`config.mk`:
```
export PLATFORM = asap7
export DESIGN_NAME = xor_frame_parity
export DESIGN_NICKNAME = d
export VERILOG_FILES = /design/src/rtl/xor_frame_parity.sv
export SDC_FILE = /design/constraint.sdc
export NUM_CORES = 1
export LEC_CHECK = 0
export ABC_CLOCK_PERIOD_IN_PS = 180
export BUFFER_PORTS_ARGS = -buffer_cell BUFx4_ASAP7_75t_R
export CAP_MARGIN = 15
export CORE_MARGIN = 1
export CORE_UTILIZATION = 34
export CORNER = BC
export DETAILED_ROUTE_END_ITERATION = 8
export GPL_ROUTABILITY_DRIVEN = 0
export GPL_TIMING_DRIVEN = 1
export PLACE_DENSITY = 0.64
export SYNTH_ARGS = -nofsm -noshare
export SYNTH_HDL_FRONTEND = slang
export SYNTH_SLANG_ARGS = --single-unit
```
`constraint.sdc`:
```
# times in ps, capacitances in fF
create_clock -name clk -period 180 [get_ports clk]
set_input_delay 0 -clock clk [delete_from_list [all_inputs] [get_ports clk]]
set_output_delay 0 -clock clk [all_outputs]
set_load 5 [all_outputs]
```
`src/rtl/xor_frame_parity.sv`:
```
// Frame XOR checksum with serial parity reduction.
// Words are folded into a checksum; the checksum is then shifted out one bit per clock into a parity bit.
module xor_frame_parity #(
  parameter int WIDTH = 8,
  parameter int ODD   = 0,
  parameter int CW    = 8
) (
  input  logic             clk,
  input  logic             rst_n,
  input  logic             in_valid,
  output logic             in_ready,
  input  logic [WIDTH-1:0] in_data,
  input  logic             in_last,
  output logic             out_valid,
  input  logic             out_ready,
  output logic [WIDTH-1:0] out_check,
  output logic             out_parity,
  output logic [CW-1:0]    out_count
);

  localparam int   BW      = (WIDTH > 1) ? $clog2(WIDTH) : 1;
  localparam logic ODD_BIT = 1'(ODD);

  typedef enum logic [1:0] {ACCUM, REDUCE, HOLD} state_t;

  state_t           state_q, state_d;
  logic [WIDTH-1:0] acc_q, acc_d;
  logic [WIDTH-1:0] shreg_q, shreg_d;
  logic [WIDTH-1:0] check_q, check_d;
  logic [CW-1:0]    cnt_q, cnt_d;
  logic [BW-1:0]    bit_q, bit_d;
  logic             par_q, par_d;

  // Word count sticks at all-ones instead of wrapping.
  function automatic logic [CW-1:0] sat_inc(input logic [CW-1:0] v);
    return (&v) ? v : v + CW'(1);
  endfunction

  always_comb begin
    state_d = state_q;
    acc_d   = acc_q;
    shreg_d = shreg_q;
    check_d = check_q;
    cnt_d   = cnt_q;
    bit_d   = bit_q;
    par_d   = par_q;
    case (state_q)
      ACCUM: begin
        if (in_valid) begin
          acc_d = acc_q ^ in_data;
          cnt_d = sat_inc(cnt_q);
          if (in_last) begin
            check_d = acc_q ^ in_data;
            shreg_d = acc_q ^ in_data;
            par_d   = ODD_BIT;
            bit_d   = '0;
            state_d = REDUCE;
          end
        end
      end
      REDUCE: begin
        par_d   = par_q ^ shreg_q[0];
        shreg_d = shreg_q >> 1;
        bit_d   = bit_q + 1'b1;
        if (bit_q == BW'(WIDTH - 1)) state_d = HOLD;
      end
      HOLD: begin
        if (out_ready) begin
          acc_d   = '0;
          cnt_d   = '0;
          par_d   = 1'b0;
          state_d = ACCUM;
        end
      end
      default: state_d = ACCUM;
    endcase
  end

  always_ff @(posedge clk) begin
    if (!rst_n) begin
      state_q <= ACCUM;
      acc_q   <= '0;
      shreg_q <= '0;
      check_q <= '0;
      cnt_q   <= '0;
      bit_q   <= '0;
      par_q   <= 1'b0;
    end else begin
      state_q <= state_d;
      acc_q   <= acc_d;
      shreg_q <= shreg_d;
      check_q <= check_d;
      cnt_q   <= cnt_d;
      bit_q   <= bit_d;
      par_q   <= par_d;
    end
  end

  // in_ready is gated by rst_n so the source never sees a handshake during reset.
  assign in_ready   = rst_n & (state_q == ACCUM);
  assign out_valid  = (state_q == HOLD);
  assign out_check  = check_q;
  assign out_parity = par_q;
  assign out_count  = cnt_q;

endmodule

```
==> metrics.csv <==
metric,value,unit
die area,123,um2
CTS tree,done,
largest net degree at the start of global routing,39,
dominant cell type by area after synthesis,DFFHQNx1,
combinational power share,0.233,
outcome,"finished, violations left",
type of the worst setup path,reg -> reg,
Design Power,0.675,mW
share of layout cells above drive strength 1,0.472,
post-synth top area share,0.394,
worst path bufs/invs,0,
"top cells by area, synth","DFFHQNx1 (39%), OA21x2 (9.4%), AND3x1 (6.5%), NOR2x1 (6.2%), OA211x2 (4.6%)",
net switching power,0.194,mW
CTS resizes,0,
post-synthesis sequential area ratio,0.394,
DRT Pass-1 Iters,4,
clk sinks,38,
f_max,5480,MHz
Die H,11.1,um
H-tree depth,2,
Pint,0.481,mW
ant diodes,0,
Cell Rows,33,
Slew HR,0.828,
final non-filler cell total,337,
clock network fraction of design power,0.241,
Crit-path slowest cell,DFFHQNx1,
Setup-failing EPs final,2,
final hold vios,0,
"most used cell, CP",OR5x1,
Synth Net Count,231,
post-synth cell types,29,
clock latency on the worst-skew pair,39,ps
most common cell in the netlist,DFFHQNx1,
setup ws final,-2.51,ps
Final Skew,4.03,ps
Max VDD drop,4570,uV
part of the power in registers,0.526,
HP Class,in -> reg,
Worst-path clk slew,27,ps
Post-DP Area,33.8,um2
worst-path cell chain,OR5x1 -> OR5x1 -> NAND3x2 -> OR4x2 -> AND4x2,
port bufs,31,
vias per inst,6.04,
CTS root buffer,BUFx2,
switching share of power,0.288,
Cells after Synth,218,
Final Max Tran Viols,0,
RSZ-0062 raised after global routing,yes,
violated checks,setup timing,
Mapped Area,28.2,um2
Pleak,23.3,nW
Overflow after GRT,0,
Inst Count DP,316,
Reg area,11.1,um2
drt wl/cell,1.53,um
CP max stage delay,42,ps
Routed WL,515,um
Die Wd,11.1,um
syn avg cell area,0.129,um2
hpwl dp,380,um
Power per Cell Area,19100,nW/um2
Layout area overhead,25.4,%
vias in the first global route,2008,
# nets final,283,
Max-cap violations,0,
setup bufs post-CTS,0,
DRT iter0 DRCs,32,
Residual DRC,0,
critical path's top delay family,simple AND/OR/NAND/NOR gates,
cell area after layout,35.3,um2
startpoint types,flop,
"FFs w/ async S/R, synth",0,
FILL cells,421,
fin crit period,183,ps
"top cells by count, synth","DFFHQNx1 (38), OA21x2 (26), INVx1 (24), AND3x1 (21), NOR2x1 (20)",
Worst setup EP type,flop,
DR vias,2037,
global-route wire length before repair,867,um
clk buf depth,2,
Multi-input gate area,14.9,um2
Num CTS Buffers,5,
worst-margin pin slew,55.2,ps
setup TNS,-4.02,ps
#FFs+latches synth,38,
Worst Path Arrival,217,ps
fin crit share,1.01,
Ys Warns,1,
Starting Density,0.348,
total core area,80.8,um2
crit-path max FO,6,
pre-CTS WS,-5.24,ps
Global Route Usage Sum,0.0535,
ys flop type,DFFHQNx1,
I/O pin cnt,32,
number of nets with antenna violations after detailed routing,0,
Worst Path Required,214,ps
cells in the final DEF, fill, tap and decap left out, types with 2 or more instances in the layout:
master    instances
BUFx2            20
OR2x2             2
BUFx4            31
AO21x1           10
AOI21x1           3
OR4x2             2
NAND2x1           5
OA21x2           26
OA211x2          11
OR3x1             3
INVx1            24
XNOR2x2           8
AND4x2            2
BUFx6f            5
AND4x1            3
AND2x2            6
DFFHQNx1         38
BUFx3            10
AO32x1            3
OAI22x1           7
NOR2x1           20
AND3x1           21
OR5x1             2
routing by layer:
metal  part of all wire  up-vias  wire (um)  global-route usage
M4                0.066       23         34              0.0191
M2                 0.44     1085        229               0.125
M6                    0        0          0                   0
M5                0.029        0         15              0.0198
M1                    -      855          -                   -
M3                 0.46       74        236              0.0981
M7                    0        -          0                   0
cell families after synthesis:
family          after synthesis  share of synthesized area
flops                        38                      0.394
xor+xnor                      9                     0.0513
simple gates                 70                      0.237
buf+inv                      39                     0.0772
compound gates               62                      0.241
flip-flops by register name (all words and copies together) (netlist names):
name	cells
acc_q	8
bit_q	3
out_check	8
out_count	8
out_parity	1
shreg_q	8
state_q	2
final timing paths:
path	to	start	slack [ps]	cells past startpoint
min	acc_q[0]	in_data[0]	2	4
max	out_count[2]	out_count[4]	-3	5
max reg2reg	out_count[2]	out_count[4]	-3	5
min reg2reg	out_parity	out_parity	47	2
power by group through the flow:
stage          combinational [mW]  clock, mW  sequential (mW)
2_1_floorplan               0.114          0            0.367
3_3_place_gp                0.152          0            0.368
3_5_place_dp                0.152          0            0.368
4_1_cts                     0.158      0.166            0.355
5_1_grt                     0.164      0.174            0.357
6_report                    0.157      0.163            0.355
per-stage QoR:
stage	hold WS [ps]	utilization
after detailed placement	27.0	0.418
after CTS	0.543	0.436
after global placement	27.3	0.418
after global routing	0.238	0.437
after floorplan	7.16	-
final	2.30	0.437
final cells by class:
type | count | share of cell area
clock inverter | 1 | 0.00206
clock buffer | 7 | 0.0145
inverter | 25 | 0.0314
sequential | 38 | 0.314
multi-input combinational | 141 | 0.422
tap | 66 | 0.0545
timing repair buffer | 59 | 0.162
tightest hold or removal path: stages:
cell,delay [ps]
BUFx2,10
BUFx4,18
AND3x1,11
OA21x2,15
repair_timing:
| action | 4_1_cts | 5_1_grt |
|---|---|---|
| endpoints found under the setup margin | 2 | 8 |
| hold buffers | 12 | 1 |
| pin swaps | 0 | 2 |
| hold endpoints to repair | 29 | 1 |
Power figures use the tool's default switching activity.
